<file path="config.mk">
export PLATFORM = ihp-sg13g2
export DESIGN_NAME = ibex_fp_fma_seq_flat
export DESIGN_NICKNAME = d
export VERILOG_FILES = /design/src/rtl/ibex_fp_fma_seq_if.sv /design/src/rtl/ibex_fp_fma_seq.sv /design/src/flat_wrapper.sv
export SDC_FILE = /design/constraint.sdc
export NUM_CORES = 1
export LEC_CHECK = 0
export BUFFER_PORTS_ARGS = -buffer_cell sg13g2_buf_2
export CAP_MARGIN = 10
export CELL_PAD_IN_SITES_DETAIL_PLACEMENT = 0
export CELL_PAD_IN_SITES_GLOBAL_PLACEMENT = 2
export CORE_MARGIN = 24
export CORE_UTILIZATION = 34
export DETAILED_ROUTE_END_ITERATION = 8
export PLACE_DENSITY_LB_ADDON = 0.1
export SYNTH_ARGS = -nofsm -noshare
export SYNTH_HDL_FRONTEND = slang
export SYNTH_SLANG_ARGS = --single-unit
export TNS_END_PERCENT = 5
</file>
<file path="constraint.sdc">
create_clock -name clk_i -period 2 [get_ports clk_i]
set_input_delay 0.2 -clock clk_i [delete_from_list [all_inputs] [get_ports clk_i]]
set_output_delay 0.2 -clock clk_i [all_outputs]
set_load 0.005 [all_outputs]
</file>
<file path="src/rtl/ibex_fp_fma_seq_if.sv">
// Request, FPU-mux and result signals of the bf16 FMA sequencer.
// slave = sequencer side, master = pipeline/FPU/writeback side.
interface ibex_fp_fma_seq_if #(
  parameter int OpW = 4
);
  logic            req_valid_i;
  logic            req_ready_o;
  logic [1:0]      req_op_i;
  logic [15:0]     operand_a_i;
  logic [15:0]     operand_b_i;
  logic [15:0]     operand_c_i;
  logic            kill_i;
  logic            fpu_sel_o;
  logic [OpW-1:0]  fpu_op_o;
  logic [31:0]     fpu_operand_a_o;
  logic [15:0]     fpu_operand_b_o;
  logic [31:0]     fpu_result_i;
  logic            result_valid_o;
  logic            result_ready_i;
  logic [31:0]     result_o;
  logic            busy_o;

  modport slave (
    input  req_valid_i, req_op_i, operand_a_i, operand_b_i, operand_c_i,
    input  kill_i, fpu_result_i, result_ready_i,
    output req_ready_o, fpu_sel_o, fpu_op_o, fpu_operand_a_o, fpu_operand_b_o,
    output result_valid_o, result_o, busy_o
  );

  modport master (
    output req_valid_i, req_op_i, operand_a_i, operand_b_i, operand_c_i,
    output kill_i, fpu_result_i, result_ready_i,
    input  req_ready_o, fpu_sel_o, fpu_op_o, fpu_operand_a_o, fpu_operand_b_o,
    input  result_valid_o, result_o, busy_o
  );
endinterface

</file>
<file path="src/rtl/ibex_fp_fma_seq.sv">
// bf16 FMA-family sequencer: multiply then add/sub on the shared FPU.
// Optional perf counters enabled by defining IBEX_FMA_SEQ_PERF_EN.
module ibex_fp_fma_seq #(
  parameter int             OpW     = 4,
  parameter logic [OpW-1:0] FpOpAdd = OpW'(0),
  parameter logic [OpW-1:0] FpOpSub = OpW'(1),
  parameter logic [OpW-1:0] FpOpMul = OpW'(2)
) (
  input  logic                clk_i,
  input  logic                rst_i,
  ibex_fp_fma_seq_if.slave    bus
`ifdef IBEX_FMA_SEQ_PERF_EN
  ,
  output logic [31:0]         perf_ops_o,
  output logic [15:0]         perf_kills_o
`endif
);

  typedef enum logic [1:0] {S_IDLE, S_MUL, S_ADD, S_DONE} state_e;

  state_e      r_state;
  state_e      w_state_next;
  logic [1:0]  r_op;
  logic [15:0] r_a;
  logic [15:0] r_b;
  logic [15:0] r_c;
  logic [15:0] r_prod;
  logic [31:0] r_result;
  logic        w_accept;
  logic        w_unused_fpu_lsbs;

  assign w_unused_fpu_lsbs = ^bus.fpu_result_i[15:0];

  assign bus.req_ready_o    = (r_state == S_IDLE) ||
                              ((r_state == S_DONE) && bus.result_ready_i);
  // kill wins over an accept even though ready still reads high
  assign w_accept           = bus.req_valid_i && bus.req_ready_o && !bus.kill_i;
  assign bus.result_valid_o = (r_state == S_DONE);
  assign bus.result_o       = r_result;
  assign bus.busy_o         = (r_state != S_IDLE);

  always_comb begin
    w_state_next        = r_state;
    bus.fpu_sel_o       = 1'b0;
    bus.fpu_op_o        = FpOpAdd;
    bus.fpu_operand_a_o = 32'h0;
    bus.fpu_operand_b_o = 16'h0;
    case (r_state)
      S_IDLE: if (w_accept) w_state_next = S_MUL;
      S_MUL: begin
        bus.fpu_sel_o       = 1'b1;
        bus.fpu_op_o        = FpOpMul;
        bus.fpu_operand_a_o = {r_a, 16'h0};
        bus.fpu_operand_b_o = r_b;
        w_state_next        = S_ADD;
      end
      S_ADD: begin
        bus.fpu_sel_o       = 1'b1;
        bus.fpu_op_o        = r_op[0] ? FpOpSub : FpOpAdd;
        bus.fpu_operand_a_o = {r_prod, 16'h0};
        bus.fpu_operand_b_o = r_c;
        w_state_next        = S_DONE;
      end
      S_DONE: if (bus.result_ready_i) w_state_next = w_accept ? S_MUL : S_IDLE;
      default: w_state_next = S_IDLE;
    endcase
    if (bus.kill_i) w_state_next = S_IDLE;
  end

  always_ff @(posedge clk_i) begin
    if (rst_i) begin
      r_state  <= S_IDLE;
      r_op     <= 2'd0;
      r_a      <= 16'h0;
      r_b      <= 16'h0;
      r_c      <= 16'h0;
      r_prod   <= 16'h0;
      r_result <= 32'h0;
    end else begin
      r_state <= w_state_next;
      if (w_accept) begin
        r_op <= bus.req_op_i;
        r_a  <= bus.operand_a_i;
        r_b  <= bus.operand_b_i;
        r_c  <= bus.operand_c_i;
      end
      // negated-product ops (FNMSUB/FNMADD) flip the product sign here
      if (r_state == S_MUL)
        r_prod <= {bus.fpu_result_i[31] ^ r_op[1], bus.fpu_result_i[30:16]};
      if ((r_state == S_ADD) && !bus.kill_i)
        r_result <= {bus.fpu_result_i[31:16], 16'h0};
    end
  end

`ifdef IBEX_FMA_SEQ_PERF_EN
  logic [31:0] r_perf_ops;
  logic [15:0] r_perf_kills;
  logic        w_handshake;

  assign w_handshake = (r_state == S_DONE) && bus.result_ready_i && !bus.kill_i;

  always_ff @(posedge clk_i) begin
    if (rst_i) begin
      r_perf_ops   <= 32'h0;
      r_perf_kills <= 16'h0;
    end else begin
      if (w_handshake && (r_perf_ops != 32'hFFFF_FFFF))
        r_perf_ops <= r_perf_ops + 32'd1;
      if (bus.kill_i && bus.busy_o && (r_perf_kills != 16'hFFFF))
        r_perf_kills <= r_perf_kills + 16'd1;
    end
  end

  assign perf_ops_o   = r_perf_ops;
  assign perf_kills_o = r_perf_kills;
`endif

endmodule
</file>
<file path="src/flat_wrapper.sv">
// flat-port wrapper written by rule: the top's interface ports become plain ports
module ibex_fp_fma_seq_flat 
#(
  parameter int             OpW     = 4,
  parameter logic [OpW-1:0] FpOpAdd = OpW'(0),
  parameter logic [OpW-1:0] FpOpSub = OpW'(1),
  parameter logic [OpW-1:0] FpOpMul = OpW'(2)
)
  (clk_i, rst_i, bus_req_valid_i, bus_req_op_i, bus_operand_a_i, bus_operand_b_i, bus_operand_c_i, bus_kill_i, bus_fpu_result_i, bus_result_ready_i, bus_req_ready_o, bus_fpu_sel_o, bus_fpu_op_o, bus_fpu_operand_a_o, bus_fpu_operand_b_o, bus_result_valid_o, bus_result_o, bus_busy_o);
  ibex_fp_fma_seq_if #(.OpW(OpW)) bus_i ();
  input  logic clk_i;
  input  logic rst_i;
  input wire logic [$bits(bus_i.req_valid_i)-1:0] bus_req_valid_i;
  input wire logic [$bits(bus_i.req_op_i)-1:0] bus_req_op_i;
  input wire logic [$bits(bus_i.operand_a_i)-1:0] bus_operand_a_i;
  input wire logic [$bits(bus_i.operand_b_i)-1:0] bus_operand_b_i;
  input wire logic [$bits(bus_i.operand_c_i)-1:0] bus_operand_c_i;
  input wire logic [$bits(bus_i.kill_i)-1:0] bus_kill_i;
  input wire logic [$bits(bus_i.fpu_result_i)-1:0] bus_fpu_result_i;
  input wire logic [$bits(bus_i.result_ready_i)-1:0] bus_result_ready_i;
  output wire logic [$bits(bus_i.req_ready_o)-1:0] bus_req_ready_o;
  output wire logic [$bits(bus_i.fpu_sel_o)-1:0] bus_fpu_sel_o;
  output wire logic [$bits(bus_i.fpu_op_o)-1:0] bus_fpu_op_o;
  output wire logic [$bits(bus_i.fpu_operand_a_o)-1:0] bus_fpu_operand_a_o;
  output wire logic [$bits(bus_i.fpu_operand_b_o)-1:0] bus_fpu_operand_b_o;
  output wire logic [$bits(bus_i.result_valid_o)-1:0] bus_result_valid_o;
  output wire logic [$bits(bus_i.result_o)-1:0] bus_result_o;
  output wire logic [$bits(bus_i.busy_o)-1:0] bus_busy_o;
  assign bus_i.req_valid_i = bus_req_valid_i;
  assign bus_i.req_op_i = bus_req_op_i;
  assign bus_i.operand_a_i = bus_operand_a_i;
  assign bus_i.operand_b_i = bus_operand_b_i;
  assign bus_i.operand_c_i = bus_operand_c_i;
  assign bus_i.kill_i = bus_kill_i;
  assign bus_i.fpu_result_i = bus_fpu_result_i;
  assign bus_i.result_ready_i = bus_result_ready_i;
  assign bus_req_ready_o = bus_i.req_ready_o;
  assign bus_fpu_sel_o = bus_i.fpu_sel_o;
  assign bus_fpu_op_o = bus_i.fpu_op_o;
  assign bus_fpu_operand_a_o = bus_i.fpu_operand_a_o;
  assign bus_fpu_operand_b_o = bus_i.fpu_operand_b_o;
  assign bus_result_valid_o = bus_i.result_valid_o;
  assign bus_result_o = bus_i.result_o;
  assign bus_busy_o = bus_i.busy_o;
  ibex_fp_fma_seq #(.OpW(OpW), .FpOpAdd(FpOpAdd), .FpOpSub(FpOpSub), .FpOpMul(FpOpMul)) u_core (.clk_i(clk_i), .rst_i(rst_i), .bus(bus_i));
endmodule
</file>
<file path="ihp-sg13g2_excerpts/config.mk">
# From ihp-sg13g2/config.mk (excerpt)
# A value set with ?= is a default, which the design's own settings replace.
export DONT_USE_CELLS += \
sg13g2_lgcp_1 \
sg13g2_sighold \
sg13g2_slgcp_1 \
sg13g2_dfrbp_2
export IO_PLACER_V ?= Metal2
export IO_PLACER_H ?= Metal3
export CORE_MARGIN ?= 17.5
export PLACE_DENSITY ?= 0.65
export MIN_ROUTING_LAYER    ?= Metal2
export MAX_ROUTING_LAYER    ?= Metal5
</file>
<file path="ihp-sg13g2_excerpts/tech.lef">
# From ihp-sg13g2/lef/sg13g2_tech.lef (excerpt)
LAYER Metal2
  TYPE ROUTING ;
  DIRECTION VERTICAL ;
  PITCH 0.48 ;
  WIDTH 0.20 ;
END Metal2
LAYER Metal3
  TYPE ROUTING ;
  DIRECTION HORIZONTAL ;
  PITCH 0.42 ;
  WIDTH 0.20 ;
END Metal3
LAYER Metal4
  TYPE ROUTING ;
  DIRECTION VERTICAL ;
  PITCH 0.48 ;
  WIDTH 0.20 ;
END Metal4
LAYER Metal5
  TYPE ROUTING ;
  DIRECTION HORIZONTAL ;
  PITCH 0.42 ;
  WIDTH 0.20 ;
END Metal5
# From ihp-sg13g2/lef/sg13g2_stdcell.lef (excerpt)
SITE CoreSite
  CLASS CORE ;
  SIZE 0.48 BY 3.78 ;
END CoreSite
</file>
<file path="ihp-sg13g2_excerpts/setRC.tcl">
# From ihp-sg13g2/setRC.tcl (excerpt)
# Resistance in kohm and capacitance in pF, per um of wire. Final timing uses extracted values instead.
set_layer_rc -layer Metal2 -resistance 2.53519E-03 -capacitance 1.69121E-04
set_layer_rc -layer Metal3 -resistance 1.54329E-03 -capacitance 1.82832E-04
set_layer_rc -layer Metal4 -resistance 6.31424E-04 -capacitance 1.66454E-04
set_layer_rc -layer Metal5 -resistance 6.84051E-04 -capacitance 8.57431E-05
set_wire_rc -signal -resistance 2.07259E-03 -capacitance 1.73072E-04
set_wire_rc -clock -resistance 2.48603E-03 -capacitance 1.44812E-04
</file>
<file path="ihp-sg13g2_excerpts/cells.lib">
/* An excerpt, not the whole library; the values are those that the flow read. Cells: for some kinds
   of gate, the type with the most instances after synthesis of run 1. It also covers part of the
   worst setup path after synthesis of run 1. Some of that path's arcs have their delay table, with
   only the index points near the path's slews and loads. Of an arc's conditions, only those that
   set its delay on the path are kept. Other cells, attributes and tables are omitted. */
/* ihp-sg13g2/lib/sg13g2_stdcell_typ_1p20V_25C.lib */
library (sg13g2_stdcell_typ_1p20V_25C) {
  delay_model : table_lookup;
  capacitive_load_unit (1,pf);
  leakage_power_unit : "1pW";
  time_unit : "1ns";
  voltage_unit : "1V";
  nom_temperature : 25;
  nom_voltage : 1.2;
  operating_conditions (sg13g2_stdcell_typ_1p20V_25C) {
    process : 1;
    temperature : 25;
    voltage : 1.2;
  }
  lu_table_template (TIMING_DELAY_7x7ds1) {
    variable_1 : input_net_transition;
    variable_2 : total_output_net_capacitance;
  }
  cell (sg13g2_a21o_1) {
    area : 12.7008;
    pin (X) {
      direction : "output";
      function : "((A1*A2)+B1)";
      max_capacitance : 0.3;
      timing () {
        related_pin : "A2";
        timing_sense : positive_unate;
        timing_type : combinational;
        when : "!B1";
        cell_rise (TIMING_DELAY_7x7ds1) {
          index_1 ("0.0186, 0.0966");
          index_2 ("0.001, 0.0234");
          values ( \
            "0.0846909, 0.155278", \
            "0.117911, 0.188922" \
          );
        }
      }
    }
    pin (A1) {
      direction : "input";
      capacitance : 0.00271758;
      rise_capacitance : 0.00270998;
      fall_capacitance : 0.00272519;
    }
    pin (A2) {
      direction : "input";
      capacitance : 0.00280734;
      rise_capacitance : 0.00285139;
      fall_capacitance : 0.00276328;
    }
    pin (B1) {
      direction : "input";
      capacitance : 0.00263163;
      rise_capacitance : 0.00269596;
      fall_capacitance : 0.00256731;
    }
  }
  cell (sg13g2_and4_1) {
    area : 14.5152;
    cell_leakage_power : 151.909;
    pin (X) {
      direction : "output";
      function : "(A*B*C*D)";
      max_capacitance : 0.3;
    }
    pin (A) {
      direction : "input";
      capacitance : 0.00236977;
      rise_capacitance : 0.0023564;
      fall_capacitance : 0.00238314;
    }
    pin (B) {
      direction : "input";
      capacitance : 0.00249579;
      rise_capacitance : 0.00253026;
      fall_capacitance : 0.00246131;
    }
    pin (C) {
      direction : "input";
      capacitance : 0.00249119;
      rise_capacitance : 0.00253497;
      fall_capacitance : 0.00244741;
    }
    pin (D) {
      direction : "input";
      capacitance : 0.00249915;
      rise_capacitance : 0.00255237;
      fall_capacitance : 0.00244592;
    }
  }
  cell (sg13g2_buf_1) {
    area : 7.2576;
    cell_leakage_power : 110.317;
    pin (X) {
      direction : "output";
      function : "A";
      max_capacitance : 0.3;
    }
    pin (A) {
      direction : "input";
      capacitance : 0.00226339;
      rise_capacitance : 0.00229273;
      fall_capacitance : 0.00223405;
    }
  }
  cell (sg13g2_dfrbpq_1) {
    area : 48.9888;
    cell_leakage_power : 510.516;
    pin (Q) {
      direction : "output";
      function : "IQ";
      max_capacitance : 0.3;
      timing () {
        related_pin : "CLK";
        timing_sense : non_unate;
        timing_type : rising_edge;
        cell_rise (TIMING_DELAY_7x7ds1) {
          index_1 ("0.0186, 0.0966, 0.174");
          index_2 ("0.001, 0.0234, 0.039");
          values ( \
            "0.156312, 0.221556, 0.264872", \
            "0.193883, 0.259702, 0.303134", \
            "0.219552, 0.28525, 0.328671" \
          );
        }
      }
    }
    pin (CLK) {
      direction : "input";
      capacitance : 0.00276968;
      rise_capacitance : 0.00296935;
      fall_capacitance : 0.00253673;
    }
    pin (D) {
      direction : "input";
      capacitance : 0.00141962;
      rise_capacitance : 0.00140953;
      fall_capacitance : 0.00142972;
    }
    pin (RESET_B) {
      direction : "input";
      capacitance : 0.00508666;
      rise_capacitance : 0.00509659;
      fall_capacitance : 0.00507838;
    }
    ff (IQ,IQN) {
      clear : "RESET_B'";
      clocked_on : "CLK";
      next_state : "D";
    }
  }
  cell (sg13g2_nand2_1) {
    area : 7.2576;
    cell_leakage_power : 81.2456;
    pin (Y) {
      direction : "output";
      function : "!(A*B)";
      max_capacitance : 0.3;
    }
    pin (A) {
      direction : "input";
      capacitance : 0.00288593;
      rise_capacitance : 0.00292764;
      fall_capacitance : 0.00284422;
    }
    pin (B) {
      direction : "input";
      capacitance : 0.00297812;
      rise_capacitance : 0.00309603;
      fall_capacitance : 0.0028602;
    }
  }
  cell (sg13g2_nand2_2) {
    area : 10.8864;
    pin (Y) {
      direction : "output";
      function : "!(A*B)";
      max_capacitance : 0.6;
      timing () {
        related_pin : "A";
        timing_sense : negative_unate;
        timing_type : combinational;
        cell_fall (TIMING_DELAY_7x7ds1) {
          index_1 ("0.0186, 0.0966");
          index_2 ("0.001, 0.0468");
          values ( \
            "0.027759, 0.128487", \
            "0.0486642, 0.169885" \
          );
        }
      }
    }
    pin (A) {
      direction : "input";
      capacitance : 0.00559162;
      rise_capacitance : 0.00568422;
      fall_capacitance : 0.00549903;
    }
    pin (B) {
      direction : "input";
      capacitance : 0.00571313;
      rise_capacitance : 0.00595231;
      fall_capacitance : 0.00547395;
    }
  }
  cell (sg13g2_or2_2) {
    area : 10.8864;
    pin (X) {
      direction : "output";
      function : "(A+B)";
      max_capacitance : 0.6;
      timing () {
        related_pin : "B";
        timing_sense : positive_unate;
        timing_type : combinational;
        cell_rise (TIMING_DELAY_7x7ds1) {
          index_1 ("0.0966, 0.174");
          index_2 ("0.001, 0.0468, 0.078");
          values ( \
            "0.102294, 0.174421, 0.217997", \
            "0.128469, 0.202712, 0.246251" \
          );
        }
      }
    }
    pin (A) {
      direction : "input";
      capacitance : 0.00245609;
      rise_capacitance : 0.00244437;
      fall_capacitance : 0.00246782;
    }
    pin (B) {
      direction : "input";
      capacitance : 0.00228363;
      rise_capacitance : 0.00233603;
      fall_capacitance : 0.00223122;
    }
  }
}
</file>
; ---- Word level (Yosys, flattened, before mapping)
; Index checks and enable logic that the tools add are counted.
[op_classes]
n_eq_ne = 5
n_bitwise = 1
n_mux = 9
reduce_logical = 11
[ops]
columns = cell, n
row1 = one-hot mux 32 bit (2 select lines), 1
row2 = one-hot mux 16 bit (2 select lines), 1
row3 = one-hot mux 2 bit (4 select lines), 1
row4 = one-hot mux 4 bit (2 select lines), 1
row5 = == test 2 bit (second input constant), 2
row6 = logical AND 1 bit, 4
row7 = two-way mux 2 bit, 2
row8 = OR reduction 2 bit, 2
row9 = two-way mux 1 bit, 3
row10 = == test 2 x 1 -> 1 bit (second input constant), 1
row11 = logical NOT 2 bit, 1
row12 = inequality test 2 x 1 -> 1 bit (second input constant), 1
row13 = inequality test 2 bit (second input constant), 1
row14 = AND reduction 2 bit, 1
row15 = nonzero test 2 bit, 1
row16 = logical NOT 1 bit, 1
row17 = logical OR 1 bit, 1
row18 = XOR 1 bit, 1
[totals]
output_inout_bits = 88
ff_bits = 84
in_bits = 87
elab_cells = 33

; ---- Depth between registers and ports, before layout
; Gate-level depths: netlist of run 1.
[depth]
ltp_word = 8
ltp_mapped = 6
ltp_nobuf = 4

; ---- Worst setup path after synthesis of run 1
; OpenSTA, ideal clock, no wires.
[synth_path]
kind = register to register
startpoint = register u_core.r_state[0]
endpoint = register u_core.r_op[1]
path_buffers = 2
t_required_ps = 1883
slack_ps = 1021
path_stages_with_launch = 7
synth_period_minus_slack_ps = 979
t_arrival_ps = 862
setup_ps = 117
path_cell_list = dfrbpq_1 > or2_2 > nand2_2 > buf_8 > a21oi_2 > buf_8 > a21o_1
[synth_via]
elab_chain_cells = 5
word_cells_on_any_way = 6
cone_classes = eq/ne: 1 / reduce/logical: 5
[synth_rtl]
columns = element, line
row1 = "start, declared", ibex_fp_fma_seq.sv:21  ; state_e r_state;
row2 = "start signal, assigned", ibex_fp_fma_seq.sv:80  ; r_state <= w_state_next;
row3 = == test 2 bit, ibex_fp_fma_seq.sv:35  ; ((r_state == S_DONE) && bus.result_ready_i);
row4 = logical AND 1 bit, ibex_fp_fma_seq.sv:35
row5 = logical OR 1 bit *, ibex_fp_fma_seq.sv:34  ; assign bus.req_ready_o = (r_state == S_IDLE) ||
row6 = logical AND 1 bit * (2 in series), ibex_fp_fma_seq.sv:37  ; assign w_accept = bus.req_valid_i && bus.req_ready_o && !bus.kill_i;
row7 = "end signal, assigned", ibex_fp_fma_seq.sv:82  ; r_op <= bus.req_op_i;
row8 = "end, declared", ibex_fp_fma_seq.sv:23  ; logic [1:0] r_op;
; Mark *: on every way between the ends. The rest lies on a longest branch, timed or not.
; A chain may end at the register's enable or synchronous reset.

; ---- Worst setup path after layout of run 1
[layout_path]
startpoint = register u_core.r_state[0]
endpoint = output bus_fpu_operand_b_o[1]
[layout_via]
elab_chain_cells = 2
word_cells_on_any_way = 3
cone_classes = eq/ne: 2 / mux: 1
[layout_rtl]
columns = element, line
row1 = == test 2 bit / == test 2 x 1 -> 1 bit (equally long branches), ibex_fp_fma_seq.sv:48  ; case (r_state)
row2 = one-hot mux 16 bit (2 select lines) *, ibex_fp_fma_seq.sv:48
row3 = "end, declared", flat_wrapper.sv:25  ; output wire logic [$bits(bus_i.fpu_operand_b_o)-1:0] bus_fpu_operand_b_o;
; Marks and branches as above.

; ---- The excerpt's cells in the synthesized netlist of run 1
[synth_cell_usage]
columns = cell, n, area_um2
row1 = dfrbpq_1, 84, 4115.1
row2 = nand2_1, 63, 457.2
row3 = buf_1, 53, 384.7
row4 = and4_1, 50, 725.8
row5 = a21o_1, 50, 635.0
row6 = nand2_2, 1, 10.9
row7 = or2_2, 1, 10.9
row8 = other types (20), 139, 1359.6
row9 = total, 441, 7699.1

; ---- Cell delays on the worst setup path before layout of run 1
; OpenSTA, ideal clock, no wires.
[synth_path_start]
kind = register to register
launch_clock_arrival_ns = 0.0000
[synth_arcs]
columns = cell, pins, edges, in_slew_ns, fanout, load_pF, cell_delay_ns, t_out_ns
row1 = dfrbpq_1, CLK -> Q, rise -> rise, 0.0000, 7, 0.0229, 0.2109, 0.2109
row2 = or2_2, B -> X, rise -> rise, 0.1010, 2, 0.0107, 0.1191, 0.3300
row3 = nand2_2, A -> Y, rise -> fall, 0.0384, 1, 0.0084, 0.0502, 0.3802
row4 = buf_8, A -> X, fall -> fall, 0.0408, 8, 0.0223, 0.0811, 0.4613
row5 = a21oi_2, A1 -> Y, fall -> rise, 0.0247, 5, 0.0435, 0.1713, 0.6327
row6 = buf_8, A -> X, rise -> rise, 0.2033, 10, 0.0285, 0.1363, 0.7690
row7 = a21o_1, A2 -> X, rise -> rise, 0.0361, 1, 0.0014, 0.0934, 0.8624
[synth_capture]
t_arrival_ns = 0.8624
t_required_ns = 1.8834
slack_ns = 1.0210

==> metrics, run 1 <==
critical path launch point type=register; Synth top area share=53.4%; largest area contributor in the synthesized netlist=dfrbpq_1; Tapcells=0; RSZ-0062 raised after global routing=no; routing usage on Metal3=around a tenth; final-layout fill cell count=1372; pins over their fanout limit=1; Antenna diodes=0; vias in the first global route=3796; Cells after DPL=663; top post-synthesis cells by area=dfrbpq_1, and4_1, a21o_1; Synth cell types=27; die area=39400 um^2; clock buffer count from CTS=17; first-pass GRT wire length=27.5 mm; via/cell ratio=4.96; drt wl/cell=between 20 and 30 um; Die Wd=198 um; Post-CTS Resized=0; CP arrival=1.47 ns; Leakage=793 nW; post-placement cell area=9360 um^2; DR DRC count=0; final hold violations=0; Setup TNS Final=0 ns; worst path required time=1.80 ns; Most used DFF post-synth=dfrbpq_1; Clock Tree Root=buf_8; final setup fails=0; status=finished with violations; nets=769; pwr dens=~430 nW/um^2; sequential share of the synthesized area=a little over half; synthesized instance count=441; CP Capture Type=output pin; number of synthesized register bits=84; fmax=around 600 MHz; Ports=175; Initial Util=34.8%; TritonCTS clock tree=done; gr ovfl total=0; max-cap violation count=0; total power=4.37 mW; mapped cell area=7700 um^2; Slew Limit Fails=0; final instance area=10200 um^2; ratio of cells with drive above 1 in the final layout=~22%; Setup Skew=0.00328 ns; Peak VDD IR=~5400 uV; GPL Wtd Cong=~0.56; Setup Crit Path Kind=register to output pin; post-CTS setup buffer count=0; Most Crowded Layer GR=Metal2; warning count from the yosys run=1; Max-slew headroom=89.5%; most frequent cells in the layout=buf_2, dfrbpq_1, tiehi; Die H=198 um; GRT Metal4 Usage=0%; Slew @ Worst Pin=between 0.2 and 0.3 ns; PortBufs=124; CP max FO=7; 1st-iter DRT viols=145; Tot GR Track Use=6.34%; final wirelength=18.6 mm; post-route clock period utilization=83.6%; Clk pin slew, worst setup/hold paths=0.03 ns; CTS Buffer Depth=2; failing checks=fanout limit; HPWL Detailed=15.4 mm; Core Area=22100 um^2; Core Rows=39; Metal2 GRT Util=between 10% and 20%; H-tree depth=4; Hold Crit Class=input port to register; commonest non-fill, non-tap cell in the layout=buf_2; initial antenna violation count=0; Clock Sinks=84; largest net degree at the start of global routing=17; worst skew pair latency=0.29 ns; Avg Cell Area, Syn=around 17 um^2; Pre-antenna DRT Iters=4; final cell count without fillers=approximately 690; ANT nets after route=0; synth-to-layout area growth=32.1%; Final min period=1.67 ns; Post-CTS Hold Buffers=0; vias=roughly 3400
[cells by family (layout without fill, tap and decap cells)]
family / after synthesis / after routing / synth area share (%)
AO/OA/AOI/OAI: 116 / 116 / 16.8
buffers and inverters: 108 / 243 / 11.9
other: 2 / 118 / 0.189
flip-flops: 84 / 84 / 53.4
AND/OR/NAND/NOR: 130 / 130 / 17.5
XOR/XNOR: 1 / 1 / 0.189
[area by class of cell]
type                    count  area [um^2]  area share [%]
clock inverters            12         65.3           0.642
clock buffers              17          749            7.37
repair buffers            180         1540            15.1
inverters                  34          185            1.82
multi-input cells         247         2660            26.1
flip-flops and latches     84         4120            40.5
tie cells                 118          856            8.42
[state kept, by name, summed over array words and instances (netlist names)]
register,cells
u_core.bus.result_o,16
u_core.r_a,16
u_core.r_b,16
u_core.r_c,16
u_core.r_prod,16
u_core.r_op,2
u_core.r_state,2
[final timing paths]
| path | from | to | slack (ns) | cells after the start |
|---|---|---|---|---|
| min | bus_fpu_result_i[16] | u_core.bus.result_o[16]$_SDFFE_PP0P_ | 0.08 | 3 |
| min reg2reg | u_core.bus.result_o[16]$_SDFFE_PP0P_ | u_core.bus.result_o[16]$_SDFFE_PP0P_ | 0.29 | 2 |
| max reg2reg | u_core.r_state[0]$_SDFFE_PP0P_ | u_core.r_c[6]$_SDFFE_PP0P_ | 0.62 | 7 |
| max | u_core.r_state[0]$_SDFFE_PP0P_ | bus_fpu_operand_b_o[1] | 0.33 | 7 |
[worst max-delay path: stages, from the launching register on]
cell and delay (ns):
dfrbpq_1 0.24, nand2b_1 0.17, inv_1 0.19, buf_1 0.19, buf_2 0.16, a22oi_1 0.09
inv_1 0.06, buf_2 0.08
[power breakdown]
group	switching (mW)	internal, mW
Clock	0.550	1.21
Sequential	0.0207	2.35
Combinational	0.133	0.0967
[per-layer routing]
| metal | vias up | part of all wire, % | routed length, um |
|---|---|---|---|
| Metal2 | 1470 | 54 | 10000 |
| Metal4 | 0 | 0.74 | 138 |
| Metal5 | - | 0 | 0 |
| Metal1 | 1934 | - | - |
| Metal3 | 28 | 45 | 8420 |
[metrics by stage]
stage / hold WS, ns / worst slack (ns) / util (%)
3_3_place_gp: 0.285 / 0.601 / 42.2
5_1_grt: 0.0573 / 0.153 / 45.9
6_report: 0.0833 / 0.328 / 45.9
2_1_floorplan: 0.273 / 1.02 / -
4_1_cts: 0.0630 / 0.266 / 45.9
3_5_place_dp: 0.290 / 0.591 / 42.2
[synthesized netlist by cell type (all sizes together), types with 2 or more instances]
cell,instances
nor2b,4
dfrbpq,84
nand2b,2
a21oi,33
or2,2
a22oi,32
nand2,64
buf,74
nor2,4
a21o,50
and2,2
inv,34
and4,50
Power figures use the tool's default switching activity.
==> run 2, diff against run 1 <==
--- a/config.mk
+++ b/config.mk
@@ -10,7 +10,7 @@
 export CELL_PAD_IN_SITES_DETAIL_PLACEMENT = 0
 export CELL_PAD_IN_SITES_GLOBAL_PLACEMENT = 2
 export CORE_MARGIN = 24
-export CORE_UTILIZATION = 34
+export CORE_UTILIZATION = 29
 export DETAILED_ROUTE_END_ITERATION = 8
 export PLACE_DENSITY_LB_ADDON = 0.1
 export SYNTH_ARGS = -nofsm -noshare
==> constraint.sdc (replaced) <==
create_clock -name clk_i -period 1.49 [get_ports clk_i]
set_input_delay 0.149 -clock clk_i [delete_from_list [all_inputs] [get_ports clk_i]]
set_output_delay 0.149 -clock clk_i [all_outputs]
set_load 0.005 [all_outputs]
==> run 2 against run 1 <==
- the flow still finishes with violations (fanout limit)
- first-iteration DRC count is 30% higher
- die area is 13% higher
- final cell count is 1.7% higher
- setup slack worse by 0.19 ns
- largest power group unchanged
==> metrics, run 2 (synthesized netlist as in run 1, its figures left out) <==
status=finished with violations; failing checks=fanout limit; synth-to-layout area growth=34.1%; worst path required time=1.34 ns; first-pass GRT wire length=29.0 mm; Clk pin slew, worst setup/hold paths=0.03 ns; commonest non-fill, non-tap cell in the layout=buf_2; R2R cell count=6; vias=3574; Tapcells=0; fin util=40.0%; r2r endpoint=u_core.r_c[3]$_SDFFE_PP0P_; hold-critical path endpoint=u_core.r_prod[6]$_SDFFE_PP0P_; H-tree depth=4; Hold Crit Class=input port to register; Peak VDD IR=11700 uV; Leakage=1020 nW; 1st-iter DRT viols=around 190; DR WL Metal3=8.91 mm; Die H=around 210 um; largest net degree at the start of global routing=17; Setup TNS Final=0 ns; post-route clock period utilization=90.8%; WHS=between 0.02 and 0.03 ns; HPWL Detailed=16.4 mm; TritonCTS clock tree=done; hold wc startpoint=rst_i; final wirelength=about 20 mm; ANT nets after route=0; critical path launch point type=register; pwr dens=between 500 and 600 nW/um^2; Slew @ Worst Pin=roughly 0.21 ns; Slew Limit Fails=0; Clock Tree Root=buf_8; routed length on Metal2=10.6 mm; reg-to-reg critical path startpoint=u_core.r_state[0]$_SDFFE_PP0P_; Metal4 WL=184 um; RSZ-0062 raised after global routing=no; Tot GR Track Use=5.92%; most frequent cells in the layout=buf_2, dfrbpq_1, tiehi; worst skew pair latency=around 0.3 ns; Max-slew headroom=about nine tenths; Clock Sinks=84; Core Rows=42; DR DRC count=0; GPL Wtd Cong=0.566; CP max FO=8; vias in the first global route=3946; hold-critical path depth=2; PortBufs=about 120; via/cell ratio=5.08; final hold violations=0; Setup Skew=0.00581 ns; post-route setup slack=0.138 ns; drt wl/cell=27.9 um; nets=around 780; pins over their fanout limit=1; CP arrival=1.20 ns; final cell count without fillers=about 700; Antenna diodes=0; clock buffer count from CTS=17; Ports=175; CTS Buffer Depth=2; CP Capture Type=output pin; gr ovfl total=0; Worst Setup Slack post-DPL=0.222 ns; final-layout fill cell count=between 1500 and 2000; initial antenna violation count=0; Final min period=1.35 ns; ratio of cells with drive above 1 in the final layout=between 20% and 30%; fmax=approximately 740 MHz; reg2reg setup slack=approximately 0.23 ns; die area=44500 um^2; Initial Util=29.8%; max-cap violation count=0; Pre-antenna DRT Iters=4; Cells after DPL=about 670; Core Area=between 20000 and 30000 um^2; Die Wd=211 um; final setup fails=0; Setup Crit Path Kind=register to output pin
## run 2: how the worst max path moves through the flow
stage | startpoint | end | slack (ns) | cells past startpoint
floorplan | u_core.r_state[0]$_SDFFE_PP0P_ | u_core.r_op[1]$_SDFFE_PP0P_ | 0.51 | 6
global placement | u_core.r_state[0]$_SDFFE_PP0P_ | bus_fpu_operand_b_o[0] | 0.24 | 7
detailed placement | u_core.r_state[0]$_SDFFE_PP0P_ | u_core.r_c[9]$_SDFFE_PP0P_ | 0.22 | 6
CTS | u_core.r_state[0]$_SDFFE_PP0P_ | bus_fpu_operand_a_o[30] | 0.008 | 7
global route | u_core.r_state[1]$_SDFFE_PP0P_ | bus_fpu_operand_a_o[24] | 0.006 | 6
finish | u_core.r_state[1]$_SDFFE_PP0P_ | bus_fpu_operand_a_o[27] | 0.14 | 6
## run 2: final cells by class
cell class / count / area (um^2) / area share, %
clock buffers: 17 / 749 / 7.26
clock inverters: 12 / 65.3 / 0.632
inverters: 34 / 185 / 1.79
multi-input cells: 247 / 2660 / 25.8
flip-flops and latches: 84 / 4120 / 39.8
tie cells: 118 / 856 / 8.29
repair buffers: 192 / 1690 / 16.4
## run 2: where the power goes
| part | switching, mW | internal, mW |
|---|---|---|
| clock | 0.757 | 1.63 |
| combinational | 0.185 | 0.142 |
| sequential | 0.0278 | 3.16 |
## run 2: repair_timing
item	CTS	global route
setup endpoints to repair	14	24
hold buffers	0	3
endpoints found under the hold margin	0	3
resized for setup	1	4
setup buffers	3	0
## run 2: worst max-delay path, cell delays in order, from the launching register on
cell and delay (ns):
dfrbpq_1 0.22, nor2b_2 0.19, buf_8 0.11, buf_1 0.16
a22oi_1 0.10, inv_1 0.05, buf_2 0.08
## run 2: metrics by stage
step | cell area, um^2 | total power [mW]
after detailed placement | 9410 | 3.53
after global placement | 9390 | 3.52
after global routing | 10300 | 6.10
after floorplan | 8540 | 3.41
final | 10300 | 5.90
after CTS | 10300 | 5.95
## run 2: metal layers
| metal | part of all wire [%] | track usage (%) | vias to the layer above |
|---|---|---|---|
| Metal5 | 0 | 0 | - |
| Metal4 | 0.94 | 0.147 | 0 |
| Metal3 | 45 | 9.61 | 19 |
| Metal2 | 54 | 14.4 | 1594 |
| Metal1 | - | - | 1961 |
